===== config.mk =====
export PLATFORM = ihp-sg13g2
export DESIGN_NAME = fifo_v3
export DESIGN_NICKNAME = d
export VERILOG_FILES = /design/src/rtl/fifo_v3_pkg.sv /design/src/rtl/fifo_v3_wrap_ptr.sv /design/src/rtl/fifo_v3.sv
export SDC_FILE = /design/constraint.sdc
export NUM_CORES = 1
export LEC_CHECK = 0
export ABC_AREA = 1
export ABC_CLOCK_PERIOD_IN_PS = 3100
export BUFFER_PORTS_ARGS = -buffer_cell sg13g2_buf_2
export CAP_MARGIN = 20
export CORE_MARGIN = 18
export CORE_UTILIZATION = 45
export DETAILED_ROUTE_END_ITERATION = 10
export HOLD_SLACK_MARGIN = 0.1
export PLACE_DENSITY = 0.61
export RECOVER_POWER = 100
export SLEW_MARGIN = 20
export SYNTH_ARGS = -nofsm -noshare
export SYNTH_HDL_FRONTEND = slang
export SYNTH_SLANG_ARGS = --single-unit

===== constraint.sdc =====
create_clock -name clk_i -period 3.1 [get_ports clk_i]
set_input_delay 0.465 -clock clk_i [delete_from_list [all_inputs] [get_ports clk_i]]
set_output_delay 0.465 -clock clk_i [all_outputs]
set_load 0.05 [all_outputs]

===== src/rtl/fifo_v3_pkg.sv =====
// fifo_v3_pkg: shared widths and defaults for the fifo_v3 queue.
//   ptr_w(depth) : pointer width for a queue of 'depth' entries
//   cnt_w(depth) : occupancy counter width (must hold 0..depth)
//   DEF_*        : default entry width and depth
package fifo_v3_pkg;

  localparam int unsigned DEF_DATA_WIDTH = 32;
  localparam int unsigned DEF_DEPTH      = 8;
  localparam int unsigned DEF_AF_THRESH  = 6;
  localparam int unsigned DEF_AE_THRESH  = 2;

  // Depth >= 2 is required, so $clog2 is at least 1; the guard keeps
  // the pointer 1 bit wide even for a misconfigured depth of 1.
  function automatic int unsigned ptr_w(input int unsigned depth);
    return (depth < 2) ? 1 : $clog2(depth);
  endfunction

  // One extra bit so that usage == depth is representable.
  function automatic int unsigned cnt_w(input int unsigned depth);
    return ptr_w(depth) + 1;
  endfunction

endpackage


===== src/rtl/fifo_v3_wrap_ptr.sv =====
// fifo_v3_wrap_ptr: circular pointer for fifo_v3 storage.
//   clk_i : clock
//   rst_i : synchronous reset, active-high
//   clr_i : synchronous clear (flush)
//   inc_i : advance by one
//   ptr_o : current pointer, 0..DEPTH-1
// Wraps explicitly at DEPTH-1 so non-power-of-two depths never index past
// the last entry.
module fifo_v3_wrap_ptr
  import fifo_v3_pkg::*;
#(
  parameter int unsigned DEPTH  = DEF_DEPTH,
  localparam int unsigned ADDR_W = ptr_w(DEPTH)
) (
  input  logic              clk_i,
  input  logic              rst_i,
  input  logic              clr_i,
  input  logic              inc_i,
  output logic [ADDR_W-1:0] ptr_o
);

  localparam logic [ADDR_W-1:0] LAST = ADDR_W'(DEPTH - 1);

  logic [ADDR_W-1:0] r_ptr;

  always_ff @(posedge clk_i) begin
    if (rst_i || clr_i) begin
      r_ptr <= '0;
    end else if (inc_i) begin
      r_ptr <= (r_ptr == LAST) ? '0 : r_ptr + ADDR_W'(1);
    end
  end

  assign ptr_o = r_ptr;

endmodule


===== src/rtl/fifo_v3.sv =====
// fifo_v3: parametrised single-clock FIFO with fill level, programmable
// almost-full/almost-empty, sticky overflow/underflow and optional
// first-word fall-through.
//   clk_i / rst_i    : clock, synchronous active-high reset
//   flush_i          : clear pointers, usage and error flags
//   push_i / data_i  : write request and data
//   pop_i / data_o   : read request and head entry (0 when empty)
//   full_o, empty_o, almost_full_o, almost_empty_o, usage_o : status
//   overflow_o / underflow_o : sticky error flags
// Optional feature macro: FIFO_V3_FALL_THROUGH_EN. When defined, a push
// into an empty FIFO is visible on data_o in the same cycle, and a pop in
// that cycle consumes it without storing it.
module fifo_v3
  import fifo_v3_pkg::*;
#(
  parameter int unsigned DATA_WIDTH = DEF_DATA_WIDTH,
  parameter int unsigned DEPTH      = DEF_DEPTH,
  parameter int unsigned AF_THRESH  = DEF_AF_THRESH,
  parameter int unsigned AE_THRESH  = DEF_AE_THRESH,
  localparam int unsigned ADDR_W    = ptr_w(DEPTH),
  localparam int unsigned CNT_W     = cnt_w(DEPTH)
) (
  input  logic                  clk_i,
  input  logic                  rst_i,
  input  logic                  flush_i,
  input  logic                  push_i,
  input  logic [DATA_WIDTH-1:0] data_i,
  input  logic                  pop_i,
  output logic [DATA_WIDTH-1:0] data_o,
  output logic                  full_o,
  output logic                  empty_o,
  output logic                  almost_full_o,
  output logic                  almost_empty_o,
  output logic [CNT_W-1:0]      usage_o,
  output logic                  overflow_o,
  output logic                  underflow_o
);

  localparam logic [CNT_W-1:0] FULL_CNT = CNT_W'(DEPTH);
  localparam logic [CNT_W-1:0] AF_CNT   = CNT_W'(AF_THRESH);
  localparam logic [CNT_W-1:0] AE_CNT   = CNT_W'(AE_THRESH);

  logic [DATA_WIDTH-1:0] r_mem [DEPTH];
  logic [CNT_W-1:0]      r_usage;
  logic                  r_ovf;
  logic                  r_udf;

  logic [ADDR_W-1:0]     w_wr_ptr;
  logic [ADDR_W-1:0]     w_rd_ptr;
  logic                  w_full;
  logic                  w_empty;
  logic                  w_push_acc;
  logic                  w_pop_acc;
  logic                  w_ovf_evt;
  logic                  w_udf_evt;
  logic [DATA_WIDTH-1:0] w_head;

  // Status from registered occupancy only.
  assign w_full  = (r_usage == FULL_CNT);
  assign w_empty = (r_usage == '0);
  assign w_head  = w_empty ? '0 : r_mem[w_rd_ptr];

`ifdef FIFO_V3_FALL_THROUGH_EN
  logic w_ft;
  logic w_bypass;

  // Push into an empty queue is presented straight through; with a pop in
  // the same cycle the word is handed over and never stored.
  assign w_ft       = w_empty && push_i;
  assign w_bypass   = w_ft && pop_i;
  assign w_push_acc = push_i && !w_full && !w_bypass;
  assign w_pop_acc  = pop_i && !w_empty;
  assign w_ovf_evt  = push_i && w_full;
  assign w_udf_evt  = pop_i && w_empty && !push_i;
  assign empty_o    = w_empty && !w_ft;
  assign data_o     = w_ft ? data_i : w_head;
`else
  assign w_push_acc = push_i && !w_full;
  assign w_pop_acc  = pop_i && !w_empty;
  // Full with push+pop still drops the push: full_o is state-based.
  assign w_ovf_evt  = push_i && w_full;
  assign w_udf_evt  = pop_i && w_empty;
  assign empty_o    = w_empty;
  assign data_o     = w_head;
`endif

  fifo_v3_wrap_ptr #(.DEPTH(DEPTH)) u_wr_ptr (
    .clk_i (clk_i),
    .rst_i (rst_i),
    .clr_i (flush_i),
    .inc_i (w_push_acc),
    .ptr_o (w_wr_ptr)
  );

  fifo_v3_wrap_ptr #(.DEPTH(DEPTH)) u_rd_ptr (
    .clk_i (clk_i),
    .rst_i (rst_i),
    .clr_i (flush_i),
    .inc_i (w_pop_acc),
    .ptr_o (w_rd_ptr)
  );

  // Storage is not reset; contents are only observable through w_head,
  // which is gated by occupancy.
  always_ff @(posedge clk_i) begin
    if (!rst_i && !flush_i && w_push_acc) begin
      r_mem[w_wr_ptr] <= data_i;
    end
  end

  always_ff @(posedge clk_i) begin
    if (rst_i || flush_i) begin
      r_usage <= '0;
    end else if (w_push_acc && !w_pop_acc) begin
      r_usage <= r_usage + CNT_W'(1);
    end else if (!w_push_acc && w_pop_acc) begin
      r_usage <= r_usage - CNT_W'(1);
    end
  end

  always_ff @(posedge clk_i) begin
    if (rst_i || flush_i) begin
      r_ovf <= 1'b0;
      r_udf <= 1'b0;
    end else begin
      if (w_ovf_evt) r_ovf <= 1'b1;
      if (w_udf_evt) r_udf <= 1'b1;
    end
  end

  assign full_o         = w_full;
  assign almost_full_o  = (r_usage >= AF_CNT);
  assign almost_empty_o = (r_usage <= AE_CNT);
  assign usage_o        = r_usage;
  assign overflow_o     = r_ovf;
  assign underflow_o    = r_udf;

endmodule


==> results.cfg, run 1 <==
[timing]
fin_crit_sh_pct = 76.6
hold_violations = 0
worst_pin_slew_ns = 0.408
rsz0062_at_grt = no
post-route-min-period_ns = 2.37
finClkSkew_ns = 0.00425
slew_headroom_pct = 83.7
fmax_mhz = 421
fin_tns_setup_ns = 0
drv_fanout = 0
setup_viol = 0
drv_slew = 0

[final_layout]
final_cell_mix = o21ai_1, dfrbpq_1, tiehi, nand2_1, buf_1
fin_nets = 1901
final_cells = 1869
antenna_cells = 0
syn2layout_area_growth_pct = 16.2
n_fill_cell = 3012
drive_above_1_share_pct = 5.67
finalCoreUtilization_pct = 53.4
mostFrequentLayoutCell = o21ai_1
stdcell_area_sq_um = 27900

[setup_path]
worstPathRequired_ns = 2.63
worstSetupPathDepth = 8
r2r_cells = 9
crit_path_end_kind = primary output
path_buf_inv = 5
critPathLaunchType = register
critPathMaxFanout = 8
path_cells = buf_1 > buf_1 > buf_1 > buf_1 > mux2_1 > a22oi_1 > a21oi_1 > buf_1
r2r_setup_slack_ns = 1.03
cp-endpoint = data_o[14]
crit_path_max_incr_delay_ns = 0.24
r2r_start = usage_o[2]
r2r-end = r_mem[6][15]
crit_top_cell = buf_1
cpMaxStageDelayCell = dfrbpq_1
arrival_ns = 1.91
critical_path_class = register to primary output
cp_top_family = buffers and inverters

[routing]
route.antenna.remaining_nets = 0
dr.pass1.iters = 4
num_vias = 10350
drt-total-wl_um = 42800
wire_per_inst_um = 22.9
drt_iter0_markers = 437
drc = 0
vias_per_cell = 5.54

[pwr]
powerDensity_nw_per_um2 = 315
total_power_mw = 8.79
peakVddDrop_mv = 4.12
p_leak_nw = 1650

[yosys]
synthCells = 1429
ys_seq_area_share_pct = 55.2
synth_area_leaders = dfrbpq_1, o21ai_1, nand2_1, a21oi_1, buf_16
ys_types = 26
yosys.area.top_type_share_pct = 55.2
ys_warn_count = 1
avgSynthCellArea_sq_um = 16.8
syn_area_sq_um = 24100
netlist.top_cell.by_area = dfrbpq_1
synth-seq-cells = 271

[cts]
cts_setup_buffers = 0
hold_buffers = 0
cts_num_sinks = 271
clkLatencyLatePin_ns = 0.31
cts_resized = 0
cts_inserted_buffers = 43
clkTransAtPathRegs_ns = 0.02
cts_root_buffer = buf_8
cts_buffer_depth = 3
cts_tree = built
htreeDepth = 3

[placement]
place_congestion = 0.501
placed_area_sq_um = 26100
dp_cells = 1819
dp_hpwl_um = 32300
port_buffers = 78

[global_routing]
antenna_found_initial = 0
first_global_vias = 10529
gr-usage-all-layers_pct = 7.78
grt_start_max_net_pins = 9
grt_pass1_wl_um = 68100
gr-total-overflow = 0

[die]
die_w_um = 267
ios = 79
tap_cells = 0
core_area_sq_um = 52400
initial_core_util_pct = 45.9
die_y_um = 267
dieArea_sq_um = 71400
rows = 60

[min_path]
min_path_type = register to register

[job]
maxCapViolations = 0

[run_status]
status = completed
[layer usage]
metal / up-vias / track usage, % / wire length (um)
Metal5: - / 0 / 0
Metal4: 0 / 0 / 615
Metal3: 110 / 12.5 / 18900
Metal2: 4630 / 19.3 / 23400
Metal1: 5610 / - / -
[cells in the mapped netlist (all sizes together)]
cell type,count
xnor2,2
tiehi,1
nand2,270
nand4,2
dfrbpq,271
nor2b,1
a22oi,32
a21oi,107
nor2,46
buf,108
nand3b,1
nor3,6
mux2,32
o21ai,391
nand3,8
inv,119
nand2b,32
[sequential cells by signal, indices dropped and copies added (netlist names), named ones only]
| name | count |
|---|---|
| u_wr_ptr.ptr_o | 3 |
| usage_o | 4 |
| overflow_o | 1 |
| underflow_o | 1 |
| r_mem | 256 |
| u_rd_ptr.ptr_o | 3 |
[stage by stage]
step                setup WS, ns  hold slack (ns)
global placement            1.12            0.272
detailed placement          1.06            0.278
global route               0.482            0.296
floorplan                   1.42            0.256
finish                     0.725            0.280
CTS                        0.718            0.285
[cell families (layout without fill, tap and decap cells)]
kind of cell    after synthesis  count (layout)  synth area share [%]
xor+xnor                      2               2                 0.121
mux                          32              32                  2.41
simple gates                366             366                  11.8
compound gates              530             530                  20.3
buf+inv                     227             397                  10.1
other cells                   1             271                0.0302
flops                       271             271                  55.2
[report_power, final]
part / total, mW / switching, mW / internal [mW]
Sequential: 5.09 / 0.0707 / 5.02
Combinational: 0.577 / 0.391 / 0.186
Clock: 3.12 / 1.04 / 2.08
[how the worst min path moves through the flow]
stage | start | endpoint | cells after the start
2_1_floorplan | u_rd_ptr.ptr_o[2] | register | 1
3_3_place_gp | overflow_o | overflow_o | 2
3_5_place_dp | r_mem[5][23] | r_mem[5][23] | 2
4_1_cts | overflow_o | overflow_o | 2
5_1_grt | r_mem[3][29] | r_mem[3][29] | 2
6_report | overflow_o | overflow_o | 2
[worst reg2reg max path: stages, from the launching register on]
cell,delay (ns)
dfrbpq_1,0.25
nor2_1,0.09
a21oi_1,0.25
nand2_1,0.16
nor3_1,0.20
nand2_1,0.28
buf_1,0.23
buf_1,0.19
buf_1,0.18
o21ai_1,0.11
[final cells by class]
class / instances / area (sq um) / area share [%]
clock buffers: 49 / 2030 / 7.25
clock inverters: 1 / 5.44 / 0.0195
repair buffers: 228 / 1730 / 6.18
flip-flops and latches: 271 / 13300 / 47.5
tie cells: 271 / 1970 / 7.04
inverters: 119 / 650 / 2.32
multi-input cells: 930 / 8290 / 29.7
Note: power is estimated with default switching activity, not from simulation.
==> inputs of run 2 (changes only) <==
- ABC_AREA: 1 -> 0
- ABC_CLOCK_PERIOD_IN_PS: 3100 -> 2360
- clock period: 3.1 -> 2.36 ns (I/O delays scaled with it)
==> results.cfg, run 2 <==
[run_status]
status = completed

[die]
die_y_um = 262
ios = 79
tap_cells = 0
rows = 59
core_area_sq_um = 50200
initial_core_util_pct = 45.7
dieArea_sq_um = 68600
die_w_um = 262

[yosys]
synth_xor_area_share_pct = 0.316
ys_seq_area_share_pct = 57.9
synthCells = 860
synth_ff_type = dfrbpq_1
yosysMostFrequentCell = dfrbpq_1
netlist.top_cell.by_area = dfrbpq_1
synth_compound_area_share_pct = 1.93
netlist_top_cells_count = dfrbpq_1, mux2_1, mux4_1
avgSynthCellArea_sq_um = 26.7
synth_area_leaders = dfrbpq_1, mux2_1, mux4_1, mux2_2, buf_1
synth_comb_area_leader = multiplexers
synth_mux_area_share_pct = 31.4
ys_types = 36
synth-simple-area-share_pct = 4.51
synth-seq-cells = 271
yosys.area.top_type_share_pct = 57.9
syn_area_sq_um = 22900
ys_warn_count = 1

[final_layout]
stdcell_area_sq_um = 27400
regMostFlops = r_mem
fin_nets = 1287
antenna_cells = 0
largest_register_ffs = 256
syn2layout_area_growth_pct = 19.3
drive_above_1_share_pct = 11.2
final_cell_mix = dfrbpq_1, tiehi, mux2_1, buf_1, mux4_1

[setup_path]
arrival_ns = 1.82
critPathMaxFanout = 8
crit_path_end_kind = primary output
worstPathRequired_ns = 2.01
critPathLaunchType = register
critical_path_class = register to primary output

[timing]
fmax_mhz = 460
timing.hold.ws_ns = 0.245
setup_viol = 0
hold_violations = 0
worst_pin_slew_ns = 0.678
rsz0062_at_grt = no
drv_slew = 0
finClkSkew_ns = 0.00753
post-route-min-period_ns = 2.17
slew_headroom_pct = 72.9
fin_tns_setup_ns = 0
fin_crit_sh_pct = 92.0
drv_fanout = 0

[cts]
cts_tree = built
cts_root_buffer = buf_8
clkLatencyLatePin_ns = 0.31
cts_num_sinks = 271
cts_buffer_depth = 3
clkTransAtPathRegs_ns = 0.03
cts_inserted_buffers = 43
htreeDepth = 3
cts_setup_buffers = 0

[global_routing]
gr-usage-all-layers_pct = 7.44
grt_start_max_net_pins = 9
antenna_found_initial = 0
gr-total-overflow = 0
first_global_vias = 8251
grt_pass1_wl_um = 59400

[routing]
dr.pass1.iters = 4
route.antenna.remaining_nets = 0
num_vias = 7128
drc = 0
vias_per_cell = 5.68
wire_per_inst_um = 30.6
drt-total-wl_um = 38400
drt_iter0_markers = 257

[min_path]
min_path_type = primary input to register

[placement]
place_congestion = 0.478
dp_hpwl_um = 27700
placed_area_sq_um = 25500
port_buffers = 78

[pwr]
peakVddDrop_mv = 8.54
powerDensity_nw_per_um2 = 423
p_leak_nw = 1600

[job]
maxCapViolations = 0
[run 2: worst paths after layout]
kind	startpoint	cells past startpoint	slack [ns]	end
setup / recovery	register	6	0.19	data_o[11]
hold reg to reg	overflow_o	2	0.29	overflow_o
setup reg to reg	usage_o[0]	7	0.39	r_mem[7][11]
hold / removal	pop_i	3	0.25	underflow_o
[run 2: critical path, stage by stage (launching register included)]
cell and delay, ns:
dfrbpq_1 0.35, buf_1 0.27, buf_2 0.29, mux4_1 0.29, nand2_1 0.05, a21oi_1 0.07, buf_1 0.19
[run 2: cell families (layout without fill, tap and decap cells)]
family                 count (synthesis)  after routing
XOR/XNOR                               5              5
AO/OA/AOI/OAI                         46             46
AND/OR/NAND/NOR                      114            114
buffers and inverters                 99            224
other                                  1            271
multiplexers                         324            324
flip-flops                           271            271
[run 2: cell type report]
cell class / instances / area (sq um)
flip-flops and latches: 271 / 13300
inverters: 5 / 27.2
clock buffers: 49 / 2030
multi-input cells: 489 / 8710
fillers: 2604 / 22800
tie cells: 271 / 1970
repair buffers: 169 / 1350
clock inverters: 1 / 5.44
[run 2: power breakdown]
group / internal [mW] / switching (mW)
Combinational: 0.363 / 0.382
Clock: 2.73 / 1.39
Sequential: 6.60 / 0.0991
Total: 9.70 / 1.87
[run 2: per-layer routing]
metal | GRT usage (%) | routed length (um) | vias to the layer above | part of all wire [%]
Metal5 | 0 | 0 | - | 0
Metal4 | 0 | 153 | 0 | 0.40
Metal3 | 12.9 | 18300 | 35 | 48
Metal2 | 17.3 | 20000 | 3194 | 52
Metal1 | - | - | 3899 | -
[run 2: stage by stage]
step / std cells / power (mW) / utilization, % / worst slack, ns
finish: 1255 / 11.6 / 54.5 / 0.188
global route: 1255 / 11.9 / 54.5 / 0.0509
CTS: 1255 / 11.6 / 54.9 / 0.143
detailed placement: 1205 / 7.51 / 50.8 / 0.390
global placement: 1205 / 7.51 / 50.8 / 0.402
floorplan: 1130 / 7.31 / - / 0.599
[run 2: timing repair]
action	4_1_cts	5_1_grt
hold buffers	0	0
resized for setup	0	1
endpoints found under the setup margin	0	1
==> inputs of run 3 (changes only) <==
- CORE_MARGIN: 18 -> not set
- PLACE_DENSITY: 0.61 -> not set
- SKIP_CTS_REPAIR_TIMING: not set -> 1
==> results.cfg, run 3 (synthesis gave the netlist of run 2 again) <==
[die]
die_w_um = 261
rows = 59
die_y_um = 261
initial_core_util_pct = 45.7
tap_cells = 0
dieArea_sq_um = 68000
ios = 79
core_area_sq_um = 50200

[timing]
drv_slew = 0
slew_headroom_pct = 81.3
setup_viol = 0
fmax_mhz = 466
rsz0062_at_grt = no
fin_crit_sh_pct = 90.9
hold_violations = 0
finClkSkew_ns = 0.0136
fin_tns_setup_ns = 0
post-route-min-period_ns = 2.15
drv_fanout = 0
worst_pin_slew_ns = 0.469

[final_layout]
fin_nets = 1285
antenna_cells = 0
final_cell_mix = dfrbpq_1, tiehi, mux2_1, buf_1, mux4_1
syn2layout_area_growth_pct = 19.1
regMostFlops = r_mem
largest_register_ffs = 256
drive_above_1_share_pct = 10.9

[routing]
dr.pass1.iters = 4
vias_per_cell = 5.69
drt_iter0_markers = 245
route.antenna.remaining_nets = 0
num_vias = 7125
drt-total-wl_um = 38500
wire_per_inst_um = 30.7
drc = 0

[pwr]
powerDensity_nw_per_um2 = 423
total_power_mw = 11.6
peakVddDrop_mv = 5.22
p_leak_nw = 1600

[cts]
clkLatencyLatePin_ns = 0.31
cts_inserted_buffers = 43
cts_tree = built
cts_buffer_depth = 3
clkTransAtPathRegs_ns = 0.02
htreeDepth = 3
cts_num_sinks = 271
cts_root_buffer = buf_8

[placement]
port_buffers = 78
dp_hpwl_um = 27900
place_congestion = 0.486

[min_path]
holdPathStages = 3
min_path_type = primary input to register
holdPathEnd = overflow_o
holdCritStartpoint = push_i

[global_routing]
antenna_found_initial = 0
gr-total-overflow = 0
grt_start_max_net_pins = 9
first_global_vias = 7988
grt_pass1_wl_um = 58700
gr-usage-all-layers_pct = 7.41

[setup_path]
worstPathRequired_ns = 2.01
r2r_start = usage_o[0]
r2r_cells = 8
r2r-end = r_mem[7][8]
crit_path_end_kind = primary output
critPathLaunchType = register
critical_path_class = register to primary output
arrival_ns = 1.79
critPathMaxFanout = 8
r2r_setup_slack_ns = 0.33

[run_status]
status = completed

[job]
maxCapViolations = 0
run 3: final cells by class:
type                            instances  area (sq um)
Fill cell                            2595         22900
Sequential cell                       271         13300
Multi-Input combinational cell        489          8720
Clock buffer                           49          2030
Tie cell                              271          1970
Timing Repair Buffer                  167          1310
Inverter                                5          27.2
Clock inverter                          1          5.44
run 3: where the power goes:
| part | switching (mW) | internal, mW | total (mW) |
|---|---|---|---|
| Combinational | 0.381 | 0.359 | 0.740 |
| Clock | 1.38 | 2.73 | 4.11 |
| Sequential | 0.103 | 6.60 | 6.71 |
run 3: worst max path at each step:
stage                     cells past startpoint  startpoint  slack [ns]           end
after global placement                        8      push_i        0.48  r_mem[1][12]
after CTS                                     6    register        0.21    data_o[14]
after global routing                          7  usage_o[0]        0.04    data_o[17]
after floorplan                               6  usage_o[0]        0.60    data_o[22]
after detailed placement                      8      push_i        0.48   r_mem[1][8]
final                                         6    register        0.21    data_o[16]
run 3: metal layers:
metal   wire (um)  GRT usage [%]
Metal5          7              0
Metal4        153              0
Metal2      20100           17.6
Metal3      18200           12.5
run 3: critical path: stages, from the launching register on:
cell      delay [ns]
dfrbpq_1        0.35
buf_1           0.26
buf_2           0.26
mux4_1          0.30
nand2b_1        0.05
a21oi_1         0.06
buf_1           0.20
run 3: metrics by stage:
step           hold WS [ns]  cell area [sq um]  cells  util [%]  setup slack, ns
2_1_floorplan         0.299              24900   1130         -            0.599
3_3_place_gp          0.275              25500   1203      50.7            0.485
3_5_place_dp          0.279              25500   1203      50.7            0.475
4_1_cts               0.227              27500   1253      54.8            0.208
5_1_grt               0.232              27300   1253      54.4           0.0428
6_report              0.254              27300   1253      54.4            0.214
